### config.mk
export PLATFORM = asap7
export DESIGN_NAME = r_ordering_unit
export DESIGN_NICKNAME = d
export VERILOG_FILES = /design/src/rtl/rob_pkg.sv /design/src/rtl/rob_order_fifo.sv /design/src/rtl/r_ordering_unit.sv
export SDC_FILE = /design/constraint.sdc
export NUM_CORES = 1
export LEC_CHECK = 0
export BUFFER_PORTS_ARGS = -buffer_cell BUFx2_ASAP7_75t_R
export CAP_MARGIN = 20
export CORE_ASPECT_RATIO = 0.9
export CORE_MARGIN = 2.5
export CORE_UTILIZATION = 56
export CORNER = WC
export DETAILED_ROUTE_END_ITERATION = 10
export PLACE_DENSITY = 0.92
export SYNTH_ARGS = -nofsm -noshare
export SYNTH_HDL_FRONTEND = slang
export SYNTH_SLANG_ARGS = --single-unit
### constraint.sdc
# times in ps, capacitances in fF
create_clock -name clk -period 530 [get_ports clk]
set_clock_uncertainty 10 [all_clocks]
set_input_delay 53 -clock clk [delete_from_list [all_inputs] [get_ports clk]]
set_output_delay 53 -clock clk [all_outputs]
set_load 0.5 [all_outputs]
### src/rtl/rob_pkg.sv
`default_nettype none
// ============================================================================
// Module      : rob_pkg
// Description : Shared types for the R-channel reorder path (order entries,
//               ordering FSM states, default sizing).
// Revision    : 1.0 - initial release
// ============================================================================
package rob_pkg;

    localparam int ID_WIDTH = 4;
    localparam int NUM_UIDS = 16;

    typedef struct packed {
        logic [ID_WIDTH-1:0] uid;
        logic [ID_WIDTH-1:0] orig_id;
    } order_entry_t;

    typedef enum logic [1:0] {
        IDLE   = 2'd0,
        WAIT   = 2'd1,
        STREAM = 2'd2
    } ord_state_e;

endpackage
`default_nettype wire

### src/rtl/rob_order_fifo.sv
`default_nettype none
// ============================================================================
// Module      : rob_order_fifo
// Description : Synchronous FIFO of packed order entries with full/empty/count.
//               DEPTH must be a power of two and at least 2.
// Revision    : 1.0 - initial release
// ============================================================================
module rob_order_fifo #(
    parameter int WIDTH = 8,
    parameter int DEPTH = 16
) (
    input  logic                       clk,
    input  logic                       rst_n,
    input  logic                       i_push,
    input  logic [WIDTH-1:0]           i_push_data,
    input  logic                       i_pop,
    output logic [WIDTH-1:0]           o_head,
    output logic                       o_full,
    output logic                       o_empty,
    output logic [$clog2(DEPTH):0]     o_count
);
    import rob_pkg::*;

    localparam int c_AW = $clog2(DEPTH);

    logic [c_AW:0]      r_wptr;
    logic [c_AW:0]      r_rptr;
    logic [WIDTH-1:0]   r_mem [DEPTH];
    logic               w_push;
    logic               w_pop;

    // Extra pointer MSB distinguishes full from empty when the indices match.
    assign o_full  = (r_wptr[c_AW] != r_rptr[c_AW]) &&
                     (r_wptr[c_AW-1:0] == r_rptr[c_AW-1:0]);
    assign o_empty = (r_wptr == r_rptr);
    assign o_count = r_wptr - r_rptr;
    assign o_head  = r_mem[r_rptr[c_AW-1:0]];

    assign w_push  = i_push & ~o_full;
    assign w_pop   = i_pop & ~o_empty;

    always_ff @(posedge clk) begin
        if (!rst_n) begin
            r_wptr <= '0;
            r_rptr <= '0;
        end else begin
            if (w_push) r_wptr <= r_wptr + 1'b1;
            if (w_pop)  r_rptr <= r_rptr + 1'b1;
        end
    end

    always_ff @(posedge clk) begin
        if (w_push) r_mem[r_wptr[c_AW-1:0]] <= i_push_data;
    end

endmodule
`default_nettype wire

### src/rtl/r_ordering_unit.sv
`default_nettype none
// ============================================================================
// Module      : r_ordering_unit
// Description : Releases buffered R bursts in AR-issue order, restoring the
//               master's original ID and returning each UID after its last beat.
// Revision    : 1.0 - initial release
// ============================================================================
module r_ordering_unit #(
    parameter int NUM_UIDS   = rob_pkg::NUM_UIDS,
    parameter int MAX_BEATS  = 8,
    parameter int ID_WIDTH   = rob_pkg::ID_WIDTH,
    parameter int DATA_WIDTH = 64,
    parameter int RESP_WIDTH = 2
) (
    input  logic                    clk,
    input  logic                    rst_n,
    input  logic                    alloc_valid,
    output logic                    alloc_ready,
    input  logic [ID_WIDTH-1:0]     alloc_uid,
    input  logic [ID_WIDTH-1:0]     alloc_orig_id,
    output logic [ID_WIDTH-1:0]     uid_to_free,
    input  logic                    rm_in_valid,
    output logic                    rm_in_ready,
    input  logic [ID_WIDTH-1:0]     rm_in_id,
    input  logic [DATA_WIDTH-1:0]   rm_in_data,
    input  logic [RESP_WIDTH-1:0]   rm_in_resp,
    input  logic                    rm_in_last,
    output logic                    r_release_valid,
    input  logic                    r_release_ready,
    output logic [ID_WIDTH-1:0]     r_release_id,
    output logic [DATA_WIDTH-1:0]   r_release_data,
    output logic [RESP_WIDTH-1:0]   r_release_resp,
    output logic                    r_release_last,
    output logic                    uid_rel_valid,
    output logic [ID_WIDTH-1:0]     uid_rel,
    output logic                    err_overflow
);
    import rob_pkg::*;

    localparam int c_AW   = $clog2(NUM_UIDS);
    localparam int c_BC_W = $clog2(MAX_BEATS + 1) + 1;
    localparam logic [c_BC_W-1:0] c_MAX_BEATS = c_BC_W'(MAX_BEATS);

    order_entry_t       w_push_entry;
    order_entry_t       w_head;
    logic               w_full;
    logic               w_empty;
    logic [c_AW:0]      w_count;
    logic [c_AW:0]      w_count_after;
    logic               w_push;
    logic               w_xfer;
    logic               w_pop;
    logic               w_unused_id;

    ord_state_e         r_state;
    ord_state_e         w_state_nxt;
    logic [c_BC_W-1:0]  r_beat_cnt;
    logic               r_err;
    logic               r_uid_rel_valid;
    logic [ID_WIDTH-1:0] r_uid_rel;

    // The incoming beat ID is always replaced by the head entry's orig_id.
    assign w_unused_id   = ^rm_in_id;

    assign w_push_entry  = '{uid: alloc_uid, orig_id: alloc_orig_id};
    assign w_push        = alloc_valid & alloc_ready;
    assign w_xfer        = r_release_valid & r_release_ready;
    assign w_pop         = w_xfer & rm_in_last;

    rob_order_fifo #(
        .WIDTH (ID_WIDTH * 2),
        .DEPTH (NUM_UIDS)
    ) u_order_fifo (
        .clk         (clk),
        .rst_n       (rst_n),
        .i_push      (w_push),
        .i_push_data (w_push_entry),
        .i_pop       (w_pop),
        .o_head      (w_head),
        .o_full      (w_full),
        .o_empty     (w_empty),
        .o_count     (w_count)
    );

    assign alloc_ready     = ~w_full;
    assign uid_to_free     = w_empty ? '0 : w_head.uid;
    assign r_release_valid = ~w_empty & rm_in_valid;
    assign rm_in_ready     = ~w_empty & r_release_ready;
    assign r_release_id    = w_empty ? '0 : w_head.orig_id;
    assign r_release_data  = w_empty ? '0 : rm_in_data;
    assign r_release_resp  = w_empty ? '0 : rm_in_resp;
    assign r_release_last  = ~w_empty & rm_in_last;

    assign uid_rel_valid   = r_uid_rel_valid;
    assign uid_rel         = r_uid_rel;
    assign err_overflow    = r_err;

    // Pop implies count >= 1, so this cannot underflow.
    assign w_count_after   = w_count - (c_AW+1)'(w_pop) + (c_AW+1)'(w_push);

    always_ff @(posedge clk) begin
        if (!rst_n) r_state <= IDLE;
        else        r_state <= w_state_nxt;
    end

    always_comb begin
        w_state_nxt = r_state;
        case (r_state)
            IDLE:    if (w_push) w_state_nxt = WAIT;
            WAIT: begin
                if (w_pop)       w_state_nxt = (w_count_after == '0) ? IDLE : WAIT;
                else if (w_xfer) w_state_nxt = STREAM;
            end
            STREAM:  if (w_pop) w_state_nxt = (w_count_after == '0) ? IDLE : WAIT;
            default: w_state_nxt = IDLE;
        endcase
    end

    always_ff @(posedge clk) begin
        if (!rst_n) begin
            r_beat_cnt      <= '0;
            r_err           <= 1'b0;
            r_uid_rel_valid <= 1'b0;
            r_uid_rel       <= '0;
        end else begin
            r_uid_rel_valid <= w_pop;
            if (w_pop) r_uid_rel <= w_head.uid;
            if (w_xfer) begin
                if (r_beat_cnt == c_MAX_BEATS) r_err <= 1'b1;
                // Saturate so a runaway burst cannot wrap back into range.
                if (rm_in_last)                     r_beat_cnt <= '0;
                else if (r_beat_cnt <= c_MAX_BEATS) r_beat_cnt <= r_beat_cnt + 1'b1;
            end
        end
    end

endmodule
`default_nettype wire
### asap7_excerpts/config.mk
# Some lines of asap7/config.mk
# The design's config.mk overrides what is set with ?=.
export DONT_USE_CELLS          = *x1p*_ASAP7* *xp*_ASAP7*
export DONT_USE_CELLS          += SDF* ICG*
export PLACE_DENSITY ?= 0.60
export MIN_ROUTING_LAYER       ?= M2
export MIN_CLK_ROUTING_LAYER   ?= M4
export MAX_ROUTING_LAYER       ?= M7
### asap7_excerpts/tech.lef
# Some lines of asap7/lef/asap7_tech_1x_201209.lef
LAYER M1
  TYPE ROUTING ;
  DIRECTION VERTICAL ;
  PITCH 0.036 ;
  WIDTH 0.018 ;
END M1
LAYER M2
  TYPE ROUTING ;
  DIRECTION HORIZONTAL ;
  WIDTH 0.018 ;
  PITCH 0.045 0.036 ;
END M2
LAYER M3
  TYPE ROUTING ;
  DIRECTION VERTICAL ;
  PITCH 0.036 ;
  WIDTH 0.018 ;
END M3
LAYER M4
  TYPE ROUTING ;
  DIRECTION HORIZONTAL ;
  PITCH 0.048 ;
  WIDTH 0.024 ;
END M4
LAYER M5
  TYPE ROUTING ;
  DIRECTION VERTICAL ;
  PITCH 0.048 ;
  WIDTH 0.024 ;
END M5
LAYER M6
  TYPE ROUTING ;
  DIRECTION HORIZONTAL ;
  PITCH 0.064 ;
  WIDTH 0.032 ;
END M6
LAYER M7
  TYPE ROUTING ;
  DIRECTION VERTICAL ;
  PITCH 0.064 ;
  WIDTH 0.032 ;
  TYPE ROUTING ;
  DIRECTION VERTICAL ;
END M7
# Some lines of asap7/lef/asap7sc7p5t_28_R_1x_220121a.lef
SITE asap7sc7p5t
  CLASS CORE ;
  SIZE 0.054 BY 0.270 ;
END asap7sc7p5t
### asap7_excerpts/setRC.tcl
# Some lines of asap7/setRC.tcl
# Resistance in kohm and capacitance in fF, per um of wire. Final timing uses extracted values instead.
set_layer_rc -layer M2 -resistance 4.62311E-02 -capacitance 1.84542E-01
set_layer_rc -layer M3 -resistance 3.63251E-02 -capacitance 1.53955E-01
set_layer_rc -layer M4 -resistance 2.03083E-02 -capacitance 1.89434E-01
set_layer_rc -layer M5 -resistance 1.93005E-02 -capacitance 1.71593E-01
set_layer_rc -layer M6 -resistance 1.18619E-02 -capacitance 1.76146E-01
set_layer_rc -layer M7 -resistance 1.25311E-02 -capacitance 1.47030E-01
set_wire_rc -signal -resistance 3.23151E-02 -capacitance 1.73323E-01
set_wire_rc -clock -resistance 5.13971E-02 -capacitance 1.44549E-01
### asap7_excerpts/cells.lib
/* Excerpt of the cell library that the flow read, with its values unchanged. It holds, for a
   selection of cell families, the type with the most total area after synthesis (run 1). It also
   covers part of the worst setup path after synthesis (run 1). Delay tables are given for some arcs
   of that path, cut to the rows and columns near its slews and loads. Of an arc's conditions, only
   those that set its delay on the path are kept. The other tables are samples, cut to their first
   index points. All files have the units and conditions of the first. Other cells, attributes and
   tables are omitted. */
/* asap7/lib/NLDM/asap7sc7p5t_AO_RVT_SS_nldm_211120.lib.gz */
library (asap7sc7p5t_AO_RVT_SS_nldm_211120) {
  delay_model : table_lookup;
  capacitive_load_unit (1,ff);
  leakage_power_unit : "1pW";
  time_unit : "1ps";
  voltage_unit : "1V";
  input_threshold_pct_fall : 50;
  input_threshold_pct_rise : 50;
  nom_temperature : 100;
  nom_voltage : 0.63;
  output_threshold_pct_fall : 50;
  output_threshold_pct_rise : 50;
  slew_lower_threshold_pct_fall : 10;
  slew_lower_threshold_pct_rise : 10;
  slew_upper_threshold_pct_fall : 90;
  slew_upper_threshold_pct_rise : 90;
  operating_conditions (PVT_0P63V_100C) {
    process : 1;
    temperature : 100;
    voltage : 0.63;
  }
  cell (AO21x1_ASAP7_75t_R) {
    area : 0.08748;
    leakage_power () {
      value : 1595.57;
    }
    pin (Y) {
      direction : output;
      function : "(A1 * A2) + (B)";
    }
    pin (A1) {
      direction : input;
      capacitance : 0.514506;
    }
    pin (A2) {
      direction : input;
      capacitance : 0.528252;
    }
    pin (B) {
      direction : input;
      capacitance : 0.529141;
    }
  }
}
/* asap7/lib/NLDM/asap7sc7p5t_INVBUF_RVT_SS_nldm_220122.lib.gz */
library (asap7sc7p5t_INVBUF_RVT_SS_nldm_211120) {
  lu_table_template (delay_template_7x7_x1) {
    variable_1 : input_net_transition;
    variable_2 : total_output_net_capacitance;
  }
  cell (BUFx12f_ASAP7_75t_R) {
    area : 0.26244;
    pin (Y) {
      direction : output;
      function : "A";
      timing () {
        related_pin : "A";
        timing_sense : positive_unate;
        timing_type : combinational;
        cell_fall (delay_template_7x7_x1) {
          index_1 ("10, 20");
          index_2 ("5.76, 11.52, 23.04");
          values ( \
            "25.4986, 28.969, 34.8363", \
            "29.0593, 32.5401, 38.3437" \
          );
        }
      }
    }
    pin (A) {
      direction : input;
      capacitance : 2.17579;
    }
  }
}
/* asap7/lib/NLDM/asap7sc7p5t_OA_RVT_SS_nldm_211120.lib.gz */
library (asap7sc7p5t_OA_RVT_SS_nldm_211120) {
  lu_table_template (delay_template_7x7_x1) {
    variable_1 : input_net_transition;
    variable_2 : total_output_net_capacitance;
  }
  cell (OA21x2_ASAP7_75t_R) {
    area : 0.10206;
    pin (Y) {
      direction : output;
      function : "(A1 * B) + (A2 * B)";
      timing () {
        related_pin : "B";
        timing_sense : positive_unate;
        timing_type : combinational;
        when : "(A1 * !A2)";
        cell_rise (delay_template_7x7_x1) {
          index_1 ("5, 10, 20");
          index_2 ("1.44, 2.88");
          values ( \
            "31.3748, 37.1879", \
            "32.7354, 38.5181", \
            "35.238, 41.0318" \
          );
        }
      }
    }
    pin (A1) {
      direction : input;
      capacitance : 0.513005;
    }
    pin (A2) {
      direction : input;
      capacitance : 0.542924;
    }
    pin (B) {
      direction : input;
      capacitance : 0.531608;
    }
  }
}
/* asap7/lib/NLDM/asap7sc7p5t_SEQ_RVT_SS_nldm_220123.lib */
library (asap7sc7p5t_SEQ_RVT_SS_nldm_220123) {
  lu_table_template (delay_template_7x7) {
    variable_1 : input_net_transition;
    variable_2 : total_output_net_capacitance;
  }
  power_lut_template (passive_power_template_7x1) {
    variable_1 : input_transition_time;
  }
  cell (DFFHQNx1_ASAP7_75t_R) {
    area : 0.2916;
    leakage_power () {
      value : 3148.24;
    }
    pin (QN) {
      direction : output;
      function : "IQN";
      timing () {
        related_pin : "CLK";
        timing_sense : non_unate;
        timing_type : rising_edge;
        cell_fall (delay_template_7x7) {
          index_1 ("5, 10");
          index_2 ("2.88, 5.76");
          values ( \
            "90.3294, 109.369", \
            "92.1511, 111.196" \
          );
        }
      }
    }
    pin (CLK) {
      direction : input;
      capacitance : 0.446638;
      internal_power () {
        when : "(!D * !QN)";
        fall_power (passive_power_template_7x1) {
          index_1 ("5, 10");
          values ( \
            "0.451302, 0.449199" \
          );
        }
      }
    }
    pin (D) {
      direction : input;
      capacitance : 0.524726;
    }
    ff (IQN,IQNN) {
      clocked_on : "CLK";
      next_state : "!D";
    }
  }
}
/* asap7/lib/NLDM/asap7sc7p5t_SIMPLE_RVT_SS_nldm_211120.lib.gz */
library (asap7sc7p5t_SIMPLE_RVT_SS_nldm_211120) {
  lu_table_template (delay_template_7x7_x1) {
    variable_1 : input_net_transition;
    variable_2 : total_output_net_capacitance;
  }
  cell (AND2x2_ASAP7_75t_R) {
    area : 0.08748;
    leakage_power () {
      value : 2258.46;
    }
    pin (Y) {
      direction : output;
      function : "(A * B)";
    }
    pin (A) {
      direction : input;
      capacitance : 0.447496;
    }
    pin (B) {
      direction : input;
      capacitance : 0.490388;
    }
  }
  cell (AND5x2_ASAP7_75t_R) {
    area : 0.2916;
    pin (Y) {
      direction : output;
      function : "(A * B * C * D * E)";
      timing () {
        related_pin : "D";
        timing_sense : positive_unate;
        timing_type : combinational;
        cell_fall (delay_template_7x7_x1) {
          index_1 ("10, 20, 40");
          index_2 ("5.76, 11.52");
          values ( \
            "53.8294, 68.8736", \
            "57.1816, 72.2282", \
            "64.2602, 79.3164" \
          );
        }
      }
    }
    pin (A) {
      direction : input;
      capacitance : 0.930814;
    }
    pin (B) {
      direction : input;
      capacitance : 0.885103;
    }
    pin (C) {
      direction : input;
      capacitance : 0.912315;
    }
    pin (D) {
      direction : input;
      capacitance : 0.881985;
    }
    pin (E) {
      direction : input;
      capacitance : 0.86807;
    }
  }
  cell (NOR2x1_ASAP7_75t_R) {
    area : 0.08748;
    leakage_power () {
      value : 1352.53;
    }
    pin (Y) {
      direction : output;
      function : "(!A * !B)";
    }
    pin (A) {
      direction : input;
      capacitance : 0.940205;
    }
    pin (B) {
      direction : input;
      capacitance : 0.955654;
    }
  }
  cell (XOR2x1_ASAP7_75t_R) {
    area : 0.17496;
    pin (Y) {
      direction : output;
      function : "(A * !B) + (!A * B)";
      timing () {
        related_pin : "B";
        timing_sense : positive_unate;
        timing_type : combinational;
        when : "!A";
        cell_fall (delay_template_7x7_x1) {
          index_1 ("40, 80");
          index_2 ("0.72, 1.44");
          values ( \
            "44.1663, 47.1082", \
            "54.2152, 57.4548" \
          );
        }
      }
    }
    pin (A) {
      direction : input;
      capacitance : 1.40758;
    }
    pin (B) {
      direction : input;
      capacitance : 1.41527;
    }
  }
}
### Use of the excerpt's cells after synthesis (run 1)

Cells by type
* DFFHQNx1: number 153, area 44.615 sq um
* AO21x1: number 126, area 11.022 sq um
* NOR2x1: number 115, area 10.060 sq um
* AND2x2: number 94, area 8.223 sq um
* AND5x2: number 6, area 1.750 sq um
* OA21x2: number 10, area 1.021 sq um
* XOR2x1: number 2, area 0.350 sq um
* BUFx12f: number 1, area 0.262 sq um
* other types (22): number 399, area 35.007 sq um
* total: number 906, area 112.310 sq um

### Slew, load and delay along the worst setup path after synthesis (run 1)

OpenSTA, ideal clock, no wires.

* path kind: flip-flop to flip-flop
* launch clock arrival: 0.0 ps

Arc by arc
* DFFHQNx1: timing arc CLK->QN, edges rise->fall, slew at the input 0.0 ps, fanout 4, load 4.17 fF, arc delay 97.1 ps, arrival at the output 97.1 ps
* XOR2x1: timing arc B->Y, edges fall->fall, slew at the input 67.0 ps, fanout 2, load 0.94 fF, arc delay 51.9 ps, arrival at the output 149.0 ps
* OR5x1: timing arc E->Y, edges fall->fall, slew at the input 31.7 ps, fanout 1, load 1.12 fF, arc delay 79.4 ps, arrival at the output 228.4 ps
* BUFx6f: timing arc A->Y, edges fall->fall, slew at the input 30.6 ps, fanout 10, load 7.04 fF, arc delay 37.1 ps, arrival at the output 265.5 ps
* BUFx12f: timing arc A->Y, edges fall->fall, slew at the input 19.4 ps, fanout 10, load 7.58 fF, arc delay 30.0 ps, arrival at the output 295.5 ps
* AND5x2: timing arc D->Y, edges fall->fall, slew at the input 14.4 ps, fanout 7, load 6.84 fF, arc delay 58.1 ps, arrival at the output 353.6 ps
* BUFx6f: timing arc A->Y, edges fall->fall, slew at the input 42.9 ps, fanout 10, load 6.12 fF, arc delay 40.2 ps, arrival at the output 393.8 ps
* NAND2x1: timing arc B->Y, edges fall->rise, slew at the input 18.4 ps, fanout 1, load 0.53 fF, arc delay 15.7 ps, arrival at the output 409.5 ps
* OA21x2: timing arc B->Y, edges rise->rise, slew at the input 19.8 ps, fanout 1, load 0.52 fF, arc delay 31.5 ps, arrival at the output 441.0 ps

* arrival: 441.0 ps
* data required time: 491.8 ps
* path slack: 50.8 ps

==> impl_results.md, run 1 <==
* Synth cell types at 30
* Worst setup EP type: output pin
* Post-synth top flop: DFFHQNx1
* CTS clk-pin slew, worst paths at 24 ps
* Highest metal used: M7
* Gate power share at 28.3%
* Top post-synthesis cells by area: DFFHQNx1 40%, AO21x1 9.8%, NOR2x1 9.0%
* Hold Vio Cnt, Final at 0
* RSZ-0062 raised after global routing: true
* Worst setup margin at -85.4 ps
* Drt pass-1 iters at 4
* M4 Routed Length at between 400 and 500 um
* Area leader, netlist: DFFHQNx1
* Layout Utilization at 73.3%
* Tot Pwr at 0.890 mW
* Worst Tran Pin Value at around 150 ps
* Skew-Pair Late Insertion Delay at 128 ps
* Maxcap violations at 0
* Final period util at 116%
* Iteration-0 DRC Markers at around 330
* CTS tree: built
* Vias at ~9,500
* Detailed-route wire length per cell at approximately 3.1 um
* Drt total wl at 3710 um
* Worst hold path type: in2reg
* I/O pins at 168
* Post-DP HPWL at 1870 um
* Status: finished with violations
* Die Y at between 15 and 20 um
* Core Footprint at 196 um2
* Cts bufs inserted at 17
* Sw frac at 25.5%
* Flop pwr share at 39.9%
* Crit Path Category: reg2out
* Row cnt at 49
* Failing checks: negative setup slack
* Port bufs at 163
* Leakage power at 2170 nW
* Die area at 367 um2
* Total global routing overflow at 0
* Mean Syn Cell Area at 0.124 um2
* Slew HR at between 50% and 60%
* Root Driver: BUFx4
* Synthesis-to-layout area growth at 28.3%
* Via-per-instance ratio at 8.02
* Post-synth top area share at 39.7%
* Largest net degree at the start of global routing at 32
* Post-route DRC violation count at 0
* Worst-case clock buffer depth at 2
* Setup WS pre-CTS at 13.5 ps
* Multi-input logic area at 61.5 um2
* Fill cells at 640
* Tmin final at 615 ps
* Wl on M2 at about 950 um
* Pint at 0.660 mW
* Cell Pwr Density at ~6000 nW/um2
* Via count of the first global-routing pass at roughly 8,600
* P_sw at around 0.23 mW
* Post-Syn Area at 112 um2
* GPL Wtd Cong at 0.560
* Synth Instances at around 900
* M3 WL at 2020 um
* Post-synth ARST share at 0%
* H-tree lvl count at 4
* Worst Path Arrival at approximately 550 ps
* Die Wd at between 15 and 20 um
* Yosys reg bits at 153
* NumNets Final at 1,163
* ANT nets after route at 0
* Setup TNS at -4563 ps
* Layout cell share with drive strength beyond 1 at 43.4%
* Storage element area at 44.6 um2
* Syn_nets at 990
* First-pass GRT wire length at 5060 um
* Final Setup Violations at 83
* Maximum clock frequency at approximately 1.6 GHz
* Maximum fanout along the worst path at 31
* Warnings from Yosys at 1
* Starting Density at 57.2%
* Clk pwr share at 31.8%
* GRT Total Usage at 11.1%
* # clock sinks at about 150
* Data required time of the worst path at 467 ps
* Slew Viols, Final at 0
* CP Launch Type: flip-flop
* N_diodes at 0
* Register area share after synthesis at 39.7%
* VDD IR max at 3.66 mV
critical path: stages, from the launching register on:
cell      delay [ps]
DFFHQNx3         121
BUFx12f           45
OA211x2           63
OR3x1             51
OA211x2           62
OA21x2            39
BUFx2             29
stage by stage:
step / cells / hold slack [ps] / instance area, um2
floorplan: 906 / 55.7 / 112
global placement: 1122 / 66.4 / 123
detailed placement: 1122 / 67.2 / 123
CTS: 1188 / 11.9 / 141
global route: 1190 / 9.59 / 144
finish: 1190 / 13.4 / 144
power groups by stage:
stage | logic [mW] | registers [mW] | clock network (mW)
after floorplan | 0.133 | 0.359 | 0
after global placement | 0.169 | 0.361 | 0
after detailed placement | 0.172 | 0.361 | 0
after CTS | 0.231 | 0.353 | 0.275
after global routing | 0.259 | 0.356 | 0.288
final | 0.252 | 0.355 | 0.283
final timing paths:
check                                 from                  endpoint  slack (ps)  depth (start not counted)
setup / recovery                 flip-flop           r_release_id[2]         -85                          6
hold reg to reg   u_order_fifo.r_mem[9][6]  u_order_fifo.r_mem[9][6]          69                          1
hold / removal                alloc_uid[1]  u_order_fifo.r_mem[4][5]          13                          3
setup reg to reg    u_order_fifo.r_wptr[0]             r_beat_cnt[4]         -14                          8
cells in the final DEF (no fill, tap or decap), drive strengths merged, types with 12 or more instances in the layout:
cell    count
DFFHQN    153
NOR2      115
OR3        12
AO21      129
OAI21      16
AND3       26
BUF       261
AND2       94
OA211      69
INV        88
NAND2      76
cell type report:
class	instances	share of cell area [%]
Inverter	86	2.64
Multi-Input combinational cell	590	42.7
Clock buffer	30	4.02
Sequential cell	153	31.0
Clock inverter	2	0.101
Tap cell	98	1.98
Timing Repair Buffer	231	17.6
cells in the mapped netlist, types with 2 or more instances:
cell type	number
XNOR2x2	5
AO21x2	3
AND3x1	26
AO21x1	126
XOR2x1	2
OAI21x1	16
XOR2x2	4
AND5x2	6
OA33x2	8
DFFHQNx1	153
OA211x2	69
AND2x2	94
OR5x1	2
INVx1	85
NOR2x1	115
NAND2x1	76
AND5x1	2
BUFx3	11
AND4x1	9
BUFx2	56
OR3x1	12
BUFx6f	9
OA21x2	10
what timing repair did:
action,in CTS,in global routing
hold buffers,12,0
endpoints found under the setup margin,78,146
setup buffers,14,4
pin swaps,13,16
gates resized for setup,227,54
gates cloned,8,0
endpoints found under the hold margin,137,0
routing by layer:
| layer | vias to the layer above | GRT usage [%] |
|---|---|---|
| M1 | 3326 | - |
| M2 | 4959 | 19.7 |
| M3 | 987 | 25.5 |
| M4 | 264 | 3.13 |
| M5 | 2 | 5.10 |
| M6 | 2 | 0 |
| M7 | - | 0 |
kinds of logic (layout without fill, tap and decap cells):
group / count (synthesis) / count (layout) / synth area share, %
AND/OR/NAND/NOR: 344 / 344 / 28.2
XOR/XNOR: 12 / 12 / 1.75
flip-flops: 153 / 153 / 39.7
AO/OA/AOI/OAI: 234 / 234 / 21.1
buffers and inverters: 163 / 349 / 9.26
flip-flops by register name, indices dropped and copies added (netlist names), named ones only:
register,cells
u_order_fifo.r_rptr,5
err_overflow,1
uid_rel_valid,1
u_order_fifo.r_mem,128
r_beat_cnt,5
uid_rel,4
u_order_fifo.r_wptr,5
Note: power is estimated with default switching activity, not from simulation.
==> inputs of run 2 (changes only) <==
CORE_ASPECT_RATIO = 1.5   (was 0.9)
==> impl_results.md, run 2 (synthesis gave the netlist of run 1 again) <==
* Status: finished with violations
* Failing checks: negative setup slack
* Layout cell share with drive strength beyond 1 at 43.3%
* CTS clk-pin slew, worst paths at 24 ps
* Final period util at 115%
* ANT nets after route at 0
* RSZ-0062 raised after global routing: true
* DP Area at roughly 120 um2
* Iteration-0 DRC Markers at 283
* Cts bufs inserted at 17
* H-tree lvl count at 4
* GPL Wtd Cong at 0.557
* Drt total wl at around 3600 um
* Final Setup Violations at 80
* Tot Pwr at 0.894 mW
* Skew-Pair Late Insertion Delay at 128 ps
* Detailed-route wire length per cell at 2.91 um
* Vias at between 9,000 and 10,000
* Slew Viols, Final at 0
* # clock sinks at 153
* CP Launch Type: flip-flop
* Root Driver: BUFx4
* Worst setup EP type: output pin
* Die area at 370 um2
* N_diodes at 0
* Row cnt at 63
* Commonest non-fill, non-tap cells in the layout: 152 x DFFHQNx1, 132 x BUFx2, 126 x AO21x1
* Die Wd at 16.6 um
* Core Footprint at 196 um2
* Most common cell after layout, fill and taps aside: DFFHQNx1
* Worst setup margin at -77.8 ps
* Tmin final at 608 ps
* Synthesis-to-layout area growth at 28.2%
* CTS tree: built
* Worst Tran Pin Value at 136 ps
* Maxcap violations at 0
* Post-route cell area at 144 um2
* Leakage power at 2140 nW
* Data required time of the worst path at 467 ps
* Maximum fanout along the worst path at 17
* Max reg flops at 128
* First-pass GRT wire length at 4880 um
* Port bufs at 163
* Setup TNS at -4504 ps
* GRT Total Usage at 10.4%
* Hold Vio Cnt, Final at 0
* Drt pass-1 iters at 4
* Crit Path Category: reg2out
* I/O pins at 168
* Die Y at roughly 22 um
* Starting Density at between 50% and 60%
* Worst Path Arrival at 545 ps
* Total global routing overflow at 0
* Via-per-instance ratio at just under 8
* NumNets Final at 1,172
* Worst hold path type: in2reg
* VDD IR max at 2.59 mV
* Largest net degree at the start of global routing at 41
* Slew HR at 57.4%
* Layout Utilization at 73.6%
* Cell Pwr Density at 6210 nW/um2
* Post-route DRC violation count at 0
* Via count of the first global-routing pass at ~8,600
* Worst-case clock buffer depth at 2
* Post-DP HPWL at 1890 um
* Maximum clock frequency at approximately 1.6 GHz
==> run 2: cell count changes in the layout (fill, tap and decap cells not counted), moves of 2 or more <==
cell	change
BUFx3	+21
BUFx6f	-20
AND2x2	+17
AND2x4	-17
BUFx2	+5
BUFx10	-4
AND3x1	+3
AND3x2	-3
BUFx16f	+2
BUFx24	+2
BUFx4f	-2
INVx5	+2
==> run 2: critical path, stage by stage (launching register included) <==
cell	delay [ps]
DFFHQNx3	131
BUFx16f	51
OA211x2	53
OR3x1	51
OA211x2	62
OA21x2	38
BUFx3	26
==> run 2: layer usage <==
layer	GRT usage, %	wire length (um)	vias to the layer above
M2	17.2	968	4990
M4	8.20	671	142
M1	-	-	3343
M7	0.106	0	-
M3	22.2	1790	1063
M5	2.94	139	0
M6	0	0	0
==> run 2: cell type report <==
class | instances | area [um2]
timing repair buffer | 240 | 25.3
inverter | 86 | 3.79
clock inverter | 5 | 0.423
clock buffer | 26 | 5.83
multi-input combinational | 590 | 60.3
fill | 639 | 51.6
sequential | 153 | 44.6
tap | 126 | 3.67
==> run 2: metrics by stage <==
step	setup slack, ps	std cells	hold WS, ps
floorplan	50.8	906	55.7
global placement	33.6	1145	66.0
detailed placement	28.5	1145	67.8
CTS	-68.0	1212	7.73
global route	-87.4	1226	7.55
finish	-77.8	1226	13.0
==> run 2: worst paths after layout <==
check                           startpoint                       end  slack (ps)  depth (start not counted)
setup / recovery                 flip-flop           r_release_id[1]         -78                          6
hold / removal                  rm_in_last             r_beat_cnt[1]          13                          4
setup reg to reg    u_order_fifo.r_rptr[3]             r_beat_cnt[4]         -10                          8
hold reg to reg   u_order_fifo.r_mem[9][7]  u_order_fifo.r_mem[9][7]          68                          1
==> run 2: repair_timing <==
action,4_1_cts,5_1_grt
hold buffers,12,0
gates resized for setup,171,81
cloned,7,5
hold endpoints to repair,136,0
pin swaps,10,18
setup buffers,17,14
setup endpoints to repair,78,83
==> run 2: report_power, final <==
group / total (mW) / internal, mW / switching, mW
clock: 0.294 / 0.186 / 0.108
sequential: 0.355 / 0.327 / 0.0278
combinational: 0.245 / 0.150 / 0.0938
==> inputs of run 3 (changes only) <==
--- a/config.mk
+++ b/config.mk
@@ -8,5 +8,5 @@
 export BUFFER_PORTS_ARGS = -buffer_cell BUFx2_ASAP7_75t_R
 export CAP_MARGIN = 20
-export CORE_ASPECT_RATIO = 1.5
+export CORE_ASPECT_RATIO = 0.75
 export CORE_MARGIN = 2.5
 export CORE_UTILIZATION = 56
==> constraint.sdc (replaced) <==
# times in ps, capacitances in fF
create_clock -name clk -period 530 [get_ports clk]
set_clock_uncertainty 10 [all_clocks]
set_input_delay 26.5 -clock clk [delete_from_list [all_inputs] [get_ports clk]]
set_output_delay 26.5 -clock clk [all_outputs]
set_load 0.5 [all_outputs]
==> impl_results.md, run 3 (synthesis gave the netlist of run 1 again) <==
* Status: finished with violations
* Failing checks: negative setup slack
* Die Wd at 21.4 um
* Slew Viols, Final at 0
* Data required time of the worst path at 494 ps
* Hold Vio Cnt, Final at 0
* Maximum fanout along the worst path at 10
* NumNets Final at 1,208
* GPL Wtd Cong at 0.605
* # clock sinks at 153
* Cell Pwr Density at slightly above 6000 nW/um2
* Worst hold path type: in2reg
* N_diodes at 0
* GRT Total Usage at around 12%
* Final period util at 112%
* Layout Utilization at 76.9%
* Worst-case clock buffer depth at 2
* Iteration-0 DRC Markers at between 300 and 400
* Post-route DRC violation count at 0
* Row cnt at 44
* Die area at 369 um2
* Maximum clock frequency at 1.68 GHz
* Total global routing overflow at 0
* Maxcap violations at 0
* CTS clk-pin slew, worst paths at 26 ps
* Post-route cell area at 149 um2
* Max reg flops at about 130
* Slew HR at 53.4%
* Starting Density at 58.0%
* I/O pins at approximately 170
* Most common cell after layout, fill and taps aside: BUFx2
* Final Setup Violations at 88
* Die Y at 17.3 um
* Drt total wl at around 4300 um
* CTS tree: built
* Layout cell share with drive strength beyond 1 at 45.6%
* Drt pass-1 iters at 4
* Post-DP HPWL at 2010 um
* DP Area at 122 um2
* Fin cells at 1,225
* First-pass GRT wire length at 5520 um
* Tot Pwr at between 0.9 and 1 mW
* Final hold slack at 7.04 ps
* H-tree lvl count at 4
* Crit Path Category: reg2out
* Via-per-instance ratio at 8.52
* Largest net degree at the start of global routing at 34
* ANT nets after route at 0
* Synthesis-to-layout area growth at 32.7%
* Skew-Pair Late Insertion Delay at between 100 and 150 ps
* Worst setup EP type: output pin
* Commonest non-fill, non-tap cells in the layout: 153 x BUFx2, 152 x DFFHQNx1, 126 x AO21x1
* Setup WS pre-CTS at 30.9 ps
* Worst Tran Pin Value at 149 ps
* Core Footprint at 194 um2
* Worst Path Arrival at 559 ps
* Cts bufs inserted at 17
* Setup TNS at -3365 ps
* Port bufs at ~160
* RSZ-0062 raised after global routing: true
* Vias at about 10,000
* Placed Instances at 1,105
* Detailed-route wire length per cell at 3.54 um
* Worst setup margin at -65.0 ps
* Tmin final at ~600 ps
* Root Driver: BUFx4
* Via count of the first global-routing pass at slightly below 9,000
* CP Launch Type: flip-flop
* VDD IR max at ~4.8 mV
* Leakage power at roughly 2300 nW
==> run 3: layout make-up <==
class | instances | area, um2
Multi-Input combinational cell | 590 | 61.5
Fill cell | 615 | 44.7
Sequential cell | 153 | 44.6
Timing Repair Buffer | 276 | 30.8
Clock buffer | 30 | 5.55
Inverter | 86 | 3.79
Tap cell | 88 | 2.57
Clock inverter | 2 | 0.175
==> run 3: final timing paths <==
check | end | slack [ps] | start | cells past startpoint
max | r_release_id[1] | -65 | flip-flop | 8
min | u_order_fifo.r_wptr[2] | 7 | rst_n | 4
max reg2reg | u_order_fifo.r_rptr[4] | -25 | u_order_fifo.r_wptr[1] | 9
min reg2reg | u_order_fifo.r_mem[9][3] | 66 | u_order_fifo.r_mem[9][3] | 1
==> run 3: power by group <==
group,leakage [nW],switching [mW],total [mW],internal [mW]
combinational,1700,0.108,0.280,0.171
clock,115,0.108,0.276,0.168
sequential,476,0.0295,0.357,0.327
==> run 3: routing by layer <==
metal,routed length (um),part of all wire [%],vias up,GRT usage [%]
M4,636,15,334,4.84
M3,2240,52,1293,26.1
M7,6,0.14,-,0
M2,1070,25,5373,22.4
M6,16,0.37,2,0
M1,-,-,3417,-
M5,372,8.6,12,6.33
==> run 3: critical path, stage by stage (launching register included) <==
cell and delay, ps:
DFFHQNx3 101, BUFx6f 40, BUFx12f 32, NAND2x1 14, OA211x2 57, OR3x1 50
OA211x2 62, OA21x2 41, BUFx3 27
==> run 3: repair_timing <==
item,4_1_cts,5_1_grt
cloned,19,1
setup buffers,22,11
pin swaps,10,12
endpoints found under the hold margin,153,0
endpoints found under the setup margin,77,146
hold buffers,35,0
gates resized for setup,243,76
